**src/rtl/fifo_rr_arbiter_pkg.sv**
```systemverilog
// Shared definitions for the fifo round-robin arbiter slice.
//   - Item field macros (include-guarded so fifo and router files can
//     share them): destination = low DESTINATION_BITS, payload = the rest.
//   - Default item geometry, identical to the upstream fifo defaults.
//   - wrap_next(): index + 1 modulo n, used for the round-robin pointer.
`ifndef FIFO_ITEM_DEFS_SV
`define FIFO_ITEM_DEFS_SV
`define FIFO_ITEM_DEST(it)    it[DESTINATION_BITS-1:0]
`define FIFO_ITEM_PAYLOAD(it) it[SIZE-1:DESTINATION_BITS]
`endif

package fifo_rr_arbiter_pkg;

   localparam int DEFAULT_SIZE             = 8;
   localparam int DEFAULT_DESTINATION_BITS = 4;

   function automatic int wrap_next(input int idx, input int n);
      return (idx + 1 >= n) ? 0 : idx + 1;
   endfunction

endpackage

```
**src/rtl/fifo_rr_arbiter_if.sv**
```systemverilog
// Handshake bundle between the upstream fifos, the arbiter and the link.
//   empty     : per-fifo empty flags
//   items_in  : per-fifo head items, input i at [i*SIZE +: SIZE]
//   read      : per-fifo pop strobes (from arbiter)
//   out_item  : registered item on the link
//   out_valid : out_item is valid
//   out_ready : link accepts out_item this cycle
//   out_port  : input index out_item came from
// master = arbiter side, slave = fifo/link environment side.
interface fifo_rr_arbiter_if
   import fifo_rr_arbiter_pkg::*;
#(
   parameter int SIZE       = DEFAULT_SIZE,
   parameter int NUM_INPUTS = 4,
   parameter int PORT_BITS  = 2
);
   logic [NUM_INPUTS-1:0]      empty;
   logic [NUM_INPUTS*SIZE-1:0] items_in;
   logic [NUM_INPUTS-1:0]      read;
   logic [SIZE-1:0]            out_item;
   logic                       out_valid;
   logic                       out_ready;
   logic [PORT_BITS-1:0]       out_port;

   modport master (
      input  empty, items_in, out_ready,
      output read, out_item, out_valid, out_port
   );

   modport slave (
      output empty, items_in, out_ready,
      input  read, out_item, out_valid, out_port
   );
endinterface

```
**src/rtl/fifo_rr_arbiter_rr_select.sv**
```systemverilog
// Combinational round-robin selector.
//   request     : one bit per input, high when that input wants a grant
//   rr_ptr      : highest-priority input index (must be < NUM_INPUTS)
//   grant_idx   : first requesting index at or after rr_ptr, modulo NUM_INPUTS
//   grant_valid : at least one request present
module fifo_rr_arbiter_rr_select #(
   parameter int NUM_INPUTS = 4,
   parameter int PORT_BITS  = 2
)(
   input  logic [NUM_INPUTS-1:0] request,
   input  logic [PORT_BITS-1:0]  rr_ptr,
   output logic [PORT_BITS-1:0]  grant_idx,
   output logic                  grant_valid
);
   logic [NUM_INPUTS-1:0] rotated;
   int                    sum;

   always_comb begin
      // Rotate so bit 0 is the input at rr_ptr; the first set bit is then
      // the offset of the winner relative to the pointer.
      rotated     = NUM_INPUTS'({request, request} >> rr_ptr);
      grant_idx   = '0;
      grant_valid = 1'b0;
      sum         = 0;
      for (int k = 0; k < NUM_INPUTS; k++) begin
         if (!grant_valid && rotated[k]) begin
            grant_valid = 1'b1;
            sum = int'(rr_ptr) + k;
            if (sum >= NUM_INPUTS) sum = sum - NUM_INPUTS;
            grant_idx = PORT_BITS'(sum);
         end
      end
   end
endmodule

```
**src/rtl/fifo_rr_arbiter.sv**
```systemverilog
// Router output-stage arbiter: pops one non-empty upstream fifo per grant
// (round-robin) into a single-entry output register with valid/ready.
//   clk       : rising-edge clock
//   reset     : synchronous active-high reset
//   bus       : fifo_rr_arbiter_if.master (fifo flags/heads, pops, link)
//   fwd_count : items that completed the output handshake, wrapping
module fifo_rr_arbiter
   import fifo_rr_arbiter_pkg::*;
#(
   parameter int ID               = -1,
   parameter int SIZE             = DEFAULT_SIZE,
   parameter int DESTINATION_BITS = DEFAULT_DESTINATION_BITS,
   parameter int NUM_INPUTS       = 4,
   parameter int PORT_BITS        = 2,
   parameter int COUNT_BITS       = 16
)(
   input  logic                  clk,
   input  logic                  reset,
   fifo_rr_arbiter_if.master     bus,
   output logic [COUNT_BITS-1:0] fwd_count
);
   logic [NUM_INPUTS-1:0] request;
   logic [PORT_BITS-1:0]  rr_ptr_reg;
   logic [PORT_BITS-1:0]  grant_idx;
   logic                  grant_valid;
   logic                  load;
   logic                  pop;
   logic [SIZE-1:0]       items [NUM_INPUTS];
   logic [SIZE-1:0]       head_item;
   logic [SIZE-1:0]       item_reg;
   logic                  valid_reg;
   logic [PORT_BITS-1:0]  port_reg;
   logic [COUNT_BITS-1:0] count_reg;

   assign request = ~bus.empty;

   fifo_rr_arbiter_rr_select #(
      .NUM_INPUTS (NUM_INPUTS),
      .PORT_BITS  (PORT_BITS)
   ) u_select (
      .request     (request),
      .rr_ptr      (rr_ptr_reg),
      .grant_idx   (grant_idx),
      .grant_valid (grant_valid)
   );

   // Output stage can take a new item when empty or being drained now.
   assign load = !valid_reg || bus.out_ready;
   assign pop  = load && grant_valid && !reset;

   genvar gi;
   generate
      for (gi = 0; gi < NUM_INPUTS; gi++) begin : g_port
         assign items[gi]    = bus.items_in[gi*SIZE +: SIZE];
         assign bus.read[gi] = pop && (grant_idx == PORT_BITS'(gi));
      end
   endgenerate

   assign head_item = items[grant_idx];

   always_ff @(posedge clk) begin
      if (reset) begin
         item_reg   <= '0;
         valid_reg  <= 1'b0;
         port_reg   <= '0;
         rr_ptr_reg <= '0;
         count_reg  <= '0;
      end else begin
         if (valid_reg && bus.out_ready) count_reg <= count_reg + 1'b1;
         if (load) begin
            if (grant_valid) begin
               item_reg   <= head_item;
               valid_reg  <= 1'b1;
               port_reg   <= grant_idx;
               rr_ptr_reg <= PORT_BITS'(wrap_next(int'(grant_idx), NUM_INPUTS));
            end else begin
               valid_reg  <= 1'b0;
            end
         end
      end
   end

   assign bus.out_item  = item_reg;
   assign bus.out_valid = valid_reg;
   assign bus.out_port  = port_reg;
   assign fwd_count     = count_reg;

`ifndef SYNTHESIS
   // Usage checks and grant trace in the fifo's message format.
   always @(posedge clk) begin
      if (!reset) begin
         if ($countones(bus.read) > 1)
            $display("%0t ARBITER %0d error: multiple read bits %b", $time, ID, bus.read);
         if ((bus.read & bus.empty) != '0)
            $display("%0t ARBITER %0d error: read of empty fifo %b", $time, ID, bus.read & bus.empty);
         if (pop)
            $display("%0t ARBITER %0d %h:%h port %0d", $time, ID,
                     `FIFO_ITEM_PAYLOAD(head_item), `FIFO_ITEM_DEST(head_item), grant_idx);
      end
   end
`endif
endmodule
```
**src/flat_wrapper.sv**
```systemverilog
// flat-port wrapper written by rule: the top's interface ports become plain ports
module fifo_rr_arbiter_flat import fifo_rr_arbiter_pkg::*;
#(
   parameter int ID               = -1,
   parameter int SIZE             = DEFAULT_SIZE,
   parameter int DESTINATION_BITS = DEFAULT_DESTINATION_BITS,
   parameter int NUM_INPUTS       = 4,
   parameter int PORT_BITS        = 2,
   parameter int COUNT_BITS       = 16
)
  (clk, reset, fwd_count, bus_empty, bus_items_in, bus_out_ready, bus_read, bus_out_item, bus_out_valid, bus_out_port);
  fifo_rr_arbiter_if #(.SIZE(SIZE), .NUM_INPUTS(NUM_INPUTS), .PORT_BITS(PORT_BITS)) bus_i ();
  input  logic clk;
  input  logic reset;
  output logic [COUNT_BITS-1:0] fwd_count;
  input wire logic [$bits(bus_i.empty)-1:0] bus_empty;
  input wire logic [$bits(bus_i.items_in)-1:0] bus_items_in;
  input wire logic [$bits(bus_i.out_ready)-1:0] bus_out_ready;
  output wire logic [$bits(bus_i.read)-1:0] bus_read;
  output wire logic [$bits(bus_i.out_item)-1:0] bus_out_item;
  output wire logic [$bits(bus_i.out_valid)-1:0] bus_out_valid;
  output wire logic [$bits(bus_i.out_port)-1:0] bus_out_port;
  assign bus_i.empty = bus_empty;
  assign bus_i.items_in = bus_items_in;
  assign bus_i.out_ready = bus_out_ready;
  assign bus_read = bus_i.read;
  assign bus_out_item = bus_i.out_item;
  assign bus_out_valid = bus_i.out_valid;
  assign bus_out_port = bus_i.out_port;
  fifo_rr_arbiter #(.ID(ID), .SIZE(SIZE), .DESTINATION_BITS(DESTINATION_BITS), .NUM_INPUTS(NUM_INPUTS), .PORT_BITS(PORT_BITS), .COUNT_BITS(COUNT_BITS)) u_core (.clk(clk), .reset(reset), .bus(bus_i), .fwd_count(fwd_count));
endmodule
```
**config.mk**
```make
export PLATFORM = asap7
export DESIGN_NAME = fifo_rr_arbiter_flat
export DESIGN_NICKNAME = d
export VERILOG_FILES = /design/src/rtl/fifo_rr_arbiter_pkg.sv /design/src/rtl/fifo_rr_arbiter_if.sv /design/src/rtl/fifo_rr_arbiter_rr_select.sv /design/src/rtl/fifo_rr_arbiter.sv /design/src/flat_wrapper.sv
export SDC_FILE = /design/constraint.sdc
export NUM_CORES = 1
export LEC_CHECK = 0
export BUFFER_PORTS_ARGS = -buffer_cell BUFx3_ASAP7_75t_R
export CORE_UTILIZATION = 50
export CORNER = BC
export CTS_CLUSTER_DIAMETER = 10
export CTS_CLUSTER_SIZE = 12
export DETAILED_ROUTE_END_ITERATION = 6
export HOLD_SLACK_MARGIN = 12.0
export PLACE_DENSITY = 0.8
export SYNTH_ARGS = -nofsm -noshare
export SYNTH_HDL_FRONTEND = slang
export SYNTH_HIERARCHICAL = 1
export SYNTH_MINIMUM_KEEP_SIZE = 0
export SYNTH_SLANG_ARGS = --single-unit
```
**constraint.sdc**
```tcl
# times in ps, capacitances in fF
create_clock -name clk -period 440 [get_ports clk]
set_input_delay 132 -clock clk [delete_from_list [all_inputs] [get_ports clk]]
set_output_delay 132 -clock clk [all_outputs]
set_load 2 [all_outputs]
```
* Word level (Yosys, flattened, before mapping)
Index checks and enable logic that the tools add are counted.
** Storage, ports and cells
- Bits in registers :: 29
- Output and inout bits :: 31
- Bits of input ports :: 39
- Logic and storage cells :: 61
** Operators by class
- Shift-type cells :: 1
- Mux-type cells :: 17
- Add/subtract/negate cells :: 9
- Bitwise operators :: 2
- Reduce and logical (&&, ||, !) cells :: 18
- $lt $le $gt $ge :: 6
- Equality and inequality tests :: 3
** Operators with widths (count)
- $mux 2 :: 9
- $add 16x1->16 const B :: 1
- $bmux 8 s2 :: 1
- $mux 8 :: 2
- $ge 3x3->1 const B :: 5
- $logic_and 1x1->1 :: 10
- $shr 8x2->4 :: 1
- $sub 2x1->2 const B :: 4
- $add 2x1->3 const B :: 2
- $add 2x2->3 const B :: 2
- $logic_not 1->1 :: 5
- $mux 1 :: 5
- $eq 2x2->1 const B :: 2
- $not 4->4 :: 1
- $ge 2x3->1 const B :: 1
- $not 2->3 :: 1
- $eq 2x1->1 const B :: 1
- $logic_not 2->1 :: 1
- $reduce_and 2->1 :: 1
- $logic_or 1x1->1 :: 1

* Logic depth before layout (Yosys ltp)
Gate-level depths: netlist of run 1.
- Depth after elaboration :: 16
- Depth in mapped cells :: 10
- Gate-level depth less buffers :: 9

* Modules after synthesis
The synthesis of run 1 kept the hierarchy.
** By module, submodules not included
- fifo_rr_arbiter :: sequential area each 8.456 µm², area an instance 23.809 µm², cells each 210, instances 1
- fifo_rr_arbiter_rr_select :: sequential area each 0.000 µm², area an instance 1.400 µm², cells each 15, instances 1

* Least setup slack after synthesis of run 1
No wires, ideal clock.
- Kind :: input -> output
- Start point :: in bus_empty[2]
- End point :: out bus_read[2]
- Path buffers :: 2
- Data required time :: 308.0 ps
- Stages :: 9
- Setup slack :: 33.2 ps
- Data arrival time :: 274.8 ps
- Path through :: INVx1 INVx1 OAI21x1 AO32x1 AOI21x1 BUFx2 BUFx2 OR4x1 INVx1
** Between the ends
- Elaborated cells on any way between the ends :: 20
- Those cells by class :: eq/ne: 1; shift: 1; mux: 8; bitwise: 1; reduce/logical: 9
** RTL lines
- start, declared :: RTL line flat_wrapper.sv:16 : input wire logic [$bits(bus_i.empty)-1:0] bus_empty;
- $not 4->4 (*) :: RTL line fifo_rr_arbiter.sv:35 : assign request = ~bus.empty;
- $shr 8x2->4 (*) :: RTL line fifo_rr_arbiter_rr_select.sv:21 : rotated = NUM_INPUTS'({request, request} >> rr_ptr);
- $mux 1 :: RTL line fifo_rr_arbiter_rr_select.sv:26 : if (!grant_valid && rotated[k]) begin
- $logic_not 1->1 :: RTL line fifo_rr_arbiter_rr_select.sv:26
- $logic_and 1x1->1 :: RTL line fifo_rr_arbiter_rr_select.sv:26
- $mux 1 :: RTL line fifo_rr_arbiter_rr_select.sv:26
- $logic_not 1->1 :: RTL line fifo_rr_arbiter_rr_select.sv:26
- $logic_and 1x1->1 :: RTL line fifo_rr_arbiter_rr_select.sv:26
- $mux 1 :: RTL line fifo_rr_arbiter_rr_select.sv:26
- $logic_not 1->1 :: RTL line fifo_rr_arbiter_rr_select.sv:26
- $logic_and 1x1->1 :: RTL line fifo_rr_arbiter_rr_select.sv:26
- $mux 2 (*) :: RTL line fifo_rr_arbiter_rr_select.sv:26
- net u_core.grant_idx[0] :: RTL line fifo_rr_arbiter.sv:24 : logic [PORT_BITS-1:0] grant_idx;
- $eq 2x2->1 (*) :: RTL line fifo_rr_arbiter.sv:55 : assign bus.read[gi] = pop && (grant_idx == PORT_BITS'(gi));
- $logic_and 1x1->1 (*) :: RTL line fifo_rr_arbiter.sv:55
- end, declared :: RTL line flat_wrapper.sv:19 : output wire logic [$bits(bus_i.read)-1:0] bus_read;
Mark *: on every way through the listed nets, which the timed path passes. The rest lies on a longest branch.

* Final worst setup path of run 1
- Start point :: in bus_empty[1]
- End point :: out bus_read[2]
** Between the ends
- Elaborated cells on any way between the ends :: 20
- Those cells by class :: eq/ne: 1; shift: 1; mux: 8; bitwise: 1; reduce/logical: 9
** RTL lines
- $not 4->4 (*) :: RTL line fifo_rr_arbiter.sv:35
- net u_core.request[1] :: RTL line fifo_rr_arbiter.sv:22 : logic [NUM_INPUTS-1:0] request;
- $shr 8x2->4 (*) :: RTL line fifo_rr_arbiter_rr_select.sv:21
- $mux 1 :: RTL line fifo_rr_arbiter_rr_select.sv:26
- $logic_not 1->1 :: RTL line fifo_rr_arbiter_rr_select.sv:26
- $logic_and 1x1->1 :: RTL line fifo_rr_arbiter_rr_select.sv:26
- $mux 1 :: RTL line fifo_rr_arbiter_rr_select.sv:26
- $logic_not 1->1 :: RTL line fifo_rr_arbiter_rr_select.sv:26
- $logic_and 1x1->1 :: RTL line fifo_rr_arbiter_rr_select.sv:26
- $mux 1 :: RTL line fifo_rr_arbiter_rr_select.sv:26
- $logic_not 1->1 :: RTL line fifo_rr_arbiter_rr_select.sv:26
- $logic_and 1x1->1 :: RTL line fifo_rr_arbiter_rr_select.sv:26
- $mux 2 (*) :: RTL line fifo_rr_arbiter_rr_select.sv:26
- net u_core.grant_idx[1] :: RTL line fifo_rr_arbiter.sv:24
- $eq 2x2->1 (*) :: RTL line fifo_rr_arbiter.sv:55
- $logic_and 1x1->1 (*) :: RTL line fifo_rr_arbiter.sv:55
Marked as above.

==> results of run 1 <==
[per-stage QoR]
stage	cells	hold slack [ps]	setup WS [ps]	power (W)
6_report	346	48.4	19.6	0.000317
5_1_grt	346	50.4	11.1	0.000327
4_1_cts	346	48.5	19.3	0.000319
3_5_place_dp	338	48.0	19.9	0.000208
3_3_place_gp	338	47.2	22.1	0.000207
2_1_floorplan	225	46.2	33.2	0.000184
[synth_stat cells, drive strengths merged, types with 2 or more instances]
| cell | count | area share, % |
|---|---|---|
| DFFHQN | 29 | 34 |
| OAI21 | 15 | 6.9 |
| OR4 | 8 | 3.4 |
| OR3 | 10 | 3.6 |
| AO21 | 2 | 0.69 |
| OA211 | 28 | 13 |
| INV | 60 | 10 |
| NOR2 | 3 | 1.0 |
| AOI21 | 3 | 1.4 |
| BUF | 12 | 3.8 |
| OR5 | 2 | 0.93 |
| AND2 | 5 | 2.0 |
| OR2 | 2 | 0.69 |
| NAND2 | 25 | 8.7 |
| OA21 | 2 | 0.81 |
| XNOR2 | 7 | 4.7 |
| AND3 | 10 | 3.6 |
[cell families after synthesis]
logic type	after synthesis	synth area share (%)
simple gates	66	24.3
flops	29	33.5
compound gates	51	23.3
xor+xnor	7	4.68
buf+inv	72	14.2
[worst max path at each step]
stage                 startpoint           to  slack [ps]  cells past startpoint
floorplan           bus_empty[2]  bus_read[2]          33                      9
global placement    bus_empty[1]  bus_read[2]          22                      9
detailed placement  bus_empty[1]  bus_read[2]          20                      9
CTS                 bus_empty[1]  bus_read[2]          19                      9
global route        bus_empty[1]  bus_read[2]          11                      9
finish              bus_empty[1]  bus_read[2]          20                      9
[cell usage in the layout (no fill, tap or decap), types with 4 or more instances in the layout]
master,n
AND2x2,4
AND3x1,8
BUFx2,5
BUFx3,73
DFFHQNx1,29
INVx1,59
NAND2x1,25
OA211x2,28
OAI21x1,15
OR3x1,7
OR4x1,6
XNOR2x1,4
[report_power, final]
group / switching, W / internal (W)
Combinational: 0.0000446 / 0.0000484
Sequential: 0.00000248 / 0.000108
Clock: 0.0000379 / 0.0000758
Total: 0.0000849 / 0.000232
[critical path, delay by kind of cell]
family / cells / cell delay (ps)
buffers and inverters: 5 / 60
AOI/OAI and AO/OA: 2 / 46
and+or+nand+nor: 2 / 48
[cell type report]
class / instances / area [um2]
Fill cell: 291 / 16.2
Inverter: 60 / 2.64
Clock buffer: 8 / 1.27
Tap cell: 52 / 1.52
Multi-Input combinational cell: 124 / 13.2
Sequential cell: 29 / 8.46
Timing Repair Buffer: 73 / 6.39
[layer usage]
layer | wire, um | up-vias
M1 | - | 858
M6 | 0 | 0
M7 | 0 | -
M3 | 201 | 114
M5 | 28 | 0
M4 | 69 | 36
M2 | 170 | 971
==> impl_metrics.toml, run 1 <==
[clocking]
maximum_level_of_the_cts_h_tree = 2
worst_skew_pair.late_latency_ps = 37
cts_resized = 0
cts-root-buf = "BUFx2"
cts-root-to-sink-buffers = 2
cts_tree = "done"
clkSinkCount = 29
number_of_buffers_inserted_by_hold_repair_at_cts = 0
cts_setup_buffers = 0
numCtsBuffers = 5
path_clk_slew_ps = 23

[route]
detail_route.drc_violations = 0
vias = 1979
routed_wire_length_per_instance_um = 1.36
first_iter_violations = 48
drt.antenna.violating_nets = 0
wirelength_um = 470
drt_first_pass_iters = 2
route.detailed.vias_per_inst = 5.72

[worst_hold_path]
min_delay_worst_type = "flop to flop"
hold_path.startpoint = "u_core/fwd_count[15]"
holdPathEnd = "u_core/fwd_count[15]"
worst_hold_path.num_cells = 2

[global_route]
grt_use_m2_pct = 14.7
first_pass_grt_wire_length_um = 788
grt_most_used_layer = "M2"
grt_start_max_net_pins = 28
grt.total_usage_pct = 7.59
global_route.overflow_total = 0
groute.layer.m3.usage_pct = 13.2
global_route.usage.m4_pct = 5.96
via_count_of_the_first_global_routing_pass = 1969

[critical_path]
cpMostUsedCell = "INVx1"
rr_endpoint = "u_core/bus.out_item[4]"
worst_r2r_path_depth = 9
setup.reg_to_reg.worst_slack_ps = 207
worstPathCellList = "BUFx3 > INVx1 > OR3x1 > OA211x2 > AOI21x1 > INVx1 > OR4x1 > INVx1 > BUFx3"
worst-endpoint-arrival_ps = 288
cp_data_required_time_ps = 308
worst-path-max-fanout = 7
cpMaxStageDelayCell = "OR4x1"
timing.rr.start = "u_core/rr_ptr_reg[1]"
critical-path-max-stage-delay_ps = 28
crit_path_start_kind = "input pin"
setup.worst_path.class = "input pin to output port"
crit_path_end_kind = "output port"

[synthesis]
post_synth_inst_count = 225
synth_cell_types = 26
ys_seq_area_share_pct = 33.5
synth-warning-count = 34
number_of_synthesized_register_bits = 29
synth-async-reset-ratio_pct = 0
netlist_area_um2 = 25.2
ys_dominant_reg_cell = "DFFHQNx1"
syn_area_per_cell_um2 = 0.112
synth.net_count = 264

[cells_and_area]
final_std_cell_area_no_fill_um2 = 33.4
syn_to_final_growth_pct = 32.6
n_antenna_cell = 0
final_util_pct = 67.3
largest_register_ff_count = 16
post_route_cells_drive_above_1_share_pct = 43.9
final_nets = 332

[die]
initial_utilization_pct = 50.8
ioPinCount = 70
core.rowCount = 26
fp.dieArea_um2 = 82.8
dieHeight_um = 9.10
fp.coreArea_um2 = 49.7
dieWidth_um = 9.10

[placed_design]
io_buffer_count = 69
gpl.final_weighted_congestion = 0.518
dpl.hpwl_um = 382
placed_area_um2 = 32.2

[timing]
final-setup-viol-count = 0
maxClockFrequency_ghz = 2.38
final.setup_skew_ps = 3.41
final-max-slew-violation-count = 0
min_period_over_period_pct = 95.5
relSlewSlack_pct = 82.7
pin_slew_with_the_least_headroom_to_its_limit_ps = 55.4
timing.setup.tns_ps = 0
hold_viol_final = 0
period_needed_ps = 420
rsz_0062_raised_after_global_routing = "no"

[pwr]
max-vdd-ir-drop_uv = 2710
p_leak_nw = 21.2
cellPowerDensity_nw_per_um2 = 9490

[status]
run_status = "complete, no violations"

[flow_run]
drv_cap = 0
Note: power is estimated with default switching activity, not from simulation.
==> run 2, diff against run 1 <==
--- a/config.mk
+++ b/config.mk
@@ -8,6 +8,7 @@
 export BUFFER_PORTS_ARGS = -buffer_cell BUFx3_ASAP7_75t_R
 export CORE_UTILIZATION = 50
 export CORNER = BC
+export CTS_BUF_LIST = BUFx2_ASAP7_75t_R
 export CTS_CLUSTER_DIAMETER = 10
 export CTS_CLUSTER_SIZE = 12
 export DETAILED_ROUTE_END_ITERATION = 6
==> run 2 against run 1 <==
Non-clock buffer count did not move. Design area fell by 2.1%. Via count fell by 1.1%. Die area did not move. Global-route usage fell by 0.064 points. Largest power group is now sequential cells. Critical path depth did not move. Sequential power barely moved. Final cell count did not move. Sequential cell count did not move. Total power fell by 18%. Critical path type unchanged.
==> impl_metrics.toml, run 2 (same netlist as run 1, synthesis figures left out) <==
[status]
run_status = "complete, no violations"

[cells_and_area]
fillers = 297
layout.cells.most_common_list = "BUFx3 (73), INVx1 (59), DFFHQNx1 (29)"
final_nets = 332
final_util_pct = 65.9
syn_to_final_growth_pct = 29.8
largest_register_ff_count = 16
n_antenna_cell = 0
post_route_cells_drive_above_1_share_pct = 43.9
final_common_cell = "BUFx3"

[global_route]
via_count_of_the_first_global_routing_pass = 1971
global_route.overflow_total = 0
grt.total_usage_pct = 7.53
grt_start_max_net_pins = 28
first_pass_grt_wire_length_um = 784

[placed_design]
dpl.hpwl_um = 382
gpl.final_weighted_congestion = 0.518
io_buffer_count = 69

[critical_path]
cpMostUsedCell = "INVx1"
crit_path_start_kind = "input pin"
critical-path-max-stage-delay_ps = 28
cpMaxStageDelayCell = "OR4x1"
top_delay_family_on_crit_path = "buffers and inverters"
path_depth = 9
worst_r2r_path_depth = 9
worstPathCellList = "BUFx3 > INVx1 > OR3x1 > OA211x2 > AOI21x1 > INVx1 > OR4x1 > INVx1 > BUFx3"
setup.worst_path.class = "input pin to output port"
worst-endpoint-arrival_ps = 288
crit_path_end_kind = "output port"
crit_buf_inv = 5
worst-path-max-fanout = 7
cp_data_required_time_ps = 308

[route]
wirelength_um = 469
route.detailed.vias_per_inst = 5.66
m4RoutedLength_um = 63
wire_length_the_detailed_router_placed_on_m2_um = 174
m3RoutedLength_um = 201
detail_route.drc_violations = 0
routed_wire_length_per_instance_um = 1.36
drt_first_pass_iters = 3
drt.antenna.violating_nets = 0
vias = 1958
first_iter_violations = 47

[clocking]
cts_resized = 0
cts_setup_buffers = 0
cts-root-buf = "BUFx2"
number_of_buffers_inserted_by_hold_repair_at_cts = 0
worst_skew_pair.late_latency_ps = 37
clkSinkCount = 29
maximum_level_of_the_cts_h_tree = 2
cts-root-to-sink-buffers = 2
path_clk_slew_ps = 23
cts_tree = "done"
numCtsBuffers = 5

[worst_hold_path]
min_delay_worst_type = "flop to flop"
worst_hold_path.num_cells = 2

[pwr]
p_leak_nw = 20.4
cellPowerDensity_nw_per_um2 = 7930
total_power_w = 0.000260
max-vdd-ir-drop_uv = 1850

[flow_run]
drv_cap = 0

[timing]
timing.setup.tns_ps = 0
maxClockFrequency_ghz = 2.38
period_needed_ps = 420
hold_viol_final = 0
min_period_over_period_pct = 95.4
relSlewSlack_pct = 83.0
final.setup_skew_ps = 3.44
pin_slew_with_the_least_headroom_to_its_limit_ps = 54.4
rsz_0062_raised_after_global_routing = "no"
final-max-slew-violation-count = 0
final-setup-viol-count = 0

[die]
fp.dieArea_um2 = 82.8
core.rowCount = 26
initial_utilization_pct = 50.8
ioPinCount = 70
dieHeight_um = 9.10
dieWidth_um = 9.10
fp.coreArea_um2 = 49.7
[run 2: layout make-up]
type	instances	area, um2	share of cell area (%)
Clock inverter	3	0.204	0.624
Timing Repair Buffer	73	6.39	19.5
Tap cell	52	1.52	4.63
Multi-Input combinational cell	124	13.2	40.2
Inverter	60	2.64	8.06
Clock buffer	5	0.365	1.11
Sequential cell	29	8.46	25.8
[run 2: power by group]
part | internal (W) | switching [W] | leakage (nW)
Combinational | 0.0000484 | 0.0000445 | 15.3
Sequential | 0.000108 | 0.00000248 | 4.70
Clock | 0.0000182 | 0.0000380 | 0.348
Total | 0.000175 | 0.0000849 | 20.4
[run 2: worst min-delay path, stage by stage, from the launching register on]
cell      delay (ps)
DFFHQNx1          43
OAI21x1            7
AND3x2            12
[run 2: path summary, 6_finish.rpt]
check / from / endpoint / slack, ps
min reg2reg: u_core/fwd_count[15] / u_core/fwd_count[15] / 48
min: u_core/fwd_count[15] / u_core/fwd_count[15] / 48
max reg2reg: u_core/rr_ptr_reg[1] / u_core/bus.out_item[4] / 206
max: bus_empty[1] / bus_read[2] / 20
[run 2: per-stage QoR]
step,instance area (um2),setup WS (ps),cells,hold WS (ps)
finish,32.7,20.1,346,48.4
global placement,32.2,22.1,338,47.2
global route,32.7,11.1,346,50.4
floorplan,25.2,33.2,225,46.2
CTS,32.7,19.3,346,48.5
detailed placement,32.2,19.9,338,48.0
[run 2: layer usage]
layer	vias to the layer above	share of wire, %	GRT usage [%]
M7	-	0	0
M6	0	0	0
M5	0	6.2	4.14
M4	37	13	5.50
M3	103	43	13.1
M2	960	37	14.7
M1	858	-	-
==> run 3, diff against run 2 <==
--- a/config.mk
+++ b/config.mk
@@ -6,14 +6,14 @@
 export NUM_CORES = 1
 export LEC_CHECK = 0
 export BUFFER_PORTS_ARGS = -buffer_cell BUFx3_ASAP7_75t_R
-export CORE_UTILIZATION = 50
+export CORE_UTILIZATION = 52
 export CORNER = BC
 export CTS_BUF_LIST = BUFx2_ASAP7_75t_R
 export CTS_CLUSTER_DIAMETER = 10
 export CTS_CLUSTER_SIZE = 12
 export DETAILED_ROUTE_END_ITERATION = 6
 export HOLD_SLACK_MARGIN = 12.0
-export PLACE_DENSITY = 0.8
+export PLACE_DENSITY = 0.83
 export SYNTH_ARGS = -nofsm -noshare
 export SYNTH_HDL_FRONTEND = slang
 export SYNTH_HIERARCHICAL = 1
==> run 3 against run 2 <==
Design area up 0.31%. Worst setup slack gained 5.0 ps. Combinational power is 2% higher. Critical path type unchanged. Largest power group unchanged.
==> impl_metrics.toml, run 3 (same netlist as run 1, synthesis figures left out) <==
[status]
run_status = "complete, no violations"

[critical_path]
crit_path_start_kind = "input pin"
critical-path-max-stage-delay_ps = 27
worst-endpoint-arrival_ps = 283
worst_r2r_path_depth = 9
setup.reg_to_reg.worst_slack_ps = 203
worstPathCellList = "BUFx3 > INVx1 > INVx1 > OAI21x1 > AO32x1 > AOI21x1 > INVx1 > OR4x1 > INVx1 > BUFx3"
crit_path_end_kind = "output port"
cpMostUsedCell = "INVx1"
worst-path-max-fanout = 8
crit_buf_inv = 6
cp_data_required_time_ps = 308
rr_endpoint = "u_core/bus.out_item[6]"
top_delay_family_on_crit_path = "buffers and inverters"
timing.rr.start = "u_core/rr_ptr_reg[1]"
cpMaxStageDelayCell = "OR4x1"
setup.worst_path.class = "input pin to output port"

[die]
ioPinCount = 70
fp.coreArea_um2 = 46.7
initial_utilization_pct = 54.0
dieWidth_um = 8.96
core.rowCount = 25
dieHeight_um = 8.96
fp.dieArea_um2 = 80.3

[placed_design]
gpl.final_weighted_congestion = 0.515
io_buffer_count = 69
dpl.hpwl_um = 391
dpl_worst_slack_ps = 26.1

[timing]
final-setup-viol-count = 0
hold_viol_final = 0
final.setup_skew_ps = 2.78
setup_slack_ps = 25.1
rsz_0062_raised_after_global_routing = "no"
timing.setup.tns_ps = 0
period_needed_ps = 415
min_period_over_period_pct = 94.3
pin_slew_with_the_least_headroom_to_its_limit_ps = 54.1
relSlewSlack_pct = 83.1
final-max-slew-violation-count = 0
maxClockFrequency_ghz = 2.41

[global_route]
grt_start_max_net_pins = 28
global_route.overflow_total = 0
via_count_of_the_first_global_routing_pass = 1973
groute.layer.m3.usage_pct = 14.7
global_route.usage.m4_pct = 5.61
first_pass_grt_wire_length_um = 820
grt_most_used_layer = "M2"
grt.total_usage_pct = 8.14
grt_use_m2_pct = 15.4

[route]
drt_first_pass_iters = 2
vias = 2034
detail_route.drc_violations = 0
first_iter_violations = 22
route.detailed.vias_per_inst = 5.88
wirelength_um = 482
drt.antenna.violating_nets = 0
routed_wire_length_per_instance_um = 1.39

[clocking]
number_of_buffers_inserted_by_hold_repair_at_cts = 0
cts-root-to-sink-buffers = 2
numCtsBuffers = 5
cts_setup_buffers = 0
path_clk_slew_ps = 21
cts_tree = "done"
cts_resized = 0
worst_skew_pair.late_latency_ps = 37
clkSinkCount = 29
maximum_level_of_the_cts_h_tree = 2
cts-root-buf = "BUFx2"

[worst_hold_path]
worst_hold_path.num_cells = 3
min_delay_worst_type = "flop to flop"
holdPathEnd = "u_core/bus.out_port[0]"
hold_path.startpoint = "u_core/bus.out_port[0]"

[cells_and_area]
syn_to_final_growth_pct = 30.2
final_util_pct = 70.4
final_common_cell = "BUFx3"
post_route_cells_drive_above_1_share_pct = 44.3
final_nets = 334
largest_register_ff_count = 16
n_antenna_cell = 0
layout.cells.most_common_list = "BUFx3 (75), INVx1 (59), DFFHQNx1 (29)"

[flow_run]
drv_cap = 0

[pwr]
p_leak_nw = 20.5
cellPowerDensity_nw_per_um2 = 7920
max-vdd-ir-drop_uv = 1640
-- run 3: cell types whose count changed in the layout (fill, tap and decap cells not counted), sizes merged --
cell and change:
INV -1, BUF +3
-- run 3: stage by stage --
stage | instance area, um2 | hold WS (ps) | std cells | total power, W
after floorplan | 25.2 | 46.2 | 225 | 0.000184
after global placement | 32.3 | 47.3 | 338 | 0.000209
after detailed placement | 32.3 | 47.9 | 338 | 0.000209
after CTS | 32.8 | 48.5 | 346 | 0.000261
after global routing | 32.8 | 51.0 | 346 | 0.000269
final | 32.8 | 48.5 | 346 | 0.000260
-- run 3: routing by layer --
layer  wire length [um]  vias to the layer above
M1                    -                      862
M2                  168                     1018
M3                  214                      117
M4                   63                       37
M5                   36                        0
M6                    0                        0
M7                    0                        -
-- run 3: worst max-delay path by stage --
stage | to | depth (start not counted) | slack, ps | startpoint
after floorplan | bus_read[2] | 9 | 33 | bus_empty[2]
after global placement | bus_read[1] | 10 | 28 | bus_empty[2]
after detailed placement | bus_read[1] | 10 | 26 | bus_empty[2]
after CTS | bus_read[1] | 10 | 25 | bus_empty[2]
after global routing | bus_read[1] | 10 | 19 | bus_empty[2]
final | bus_read[1] | 10 | 25 | bus_empty[2]
-- run 3: layout make-up --
type / instances / area [um2]
fillers: 267 / 13.8
clock buffers: 6 / 0.437
flip-flops and latches: 29 / 8.46
repair buffers: 75 / 6.56
multi-input cells: 124 / 13.2
well taps: 50 / 1.46
inverters: 60 / 2.64
clock inverters: 2 / 0.117
-- run 3: power breakdown --
part           switching [W]  total [W]  internal [W]
sequential        0.00000266   0.000111      0.000108
clock              0.0000353  0.0000549     0.0000196
combinational      0.0000446  0.0000944     0.0000498
-- run 3: worst reg2reg max path, stage delays in order (launching register included) --
cell and delay [ps]:
DFFHQNx1 39, INVx1 21, OR3x1 25, OA211x2 28, AOI21x1 20, BUFx3 30, NAND2x1 10, OA211x2 27
OAI21x1 9, OA211x2 20
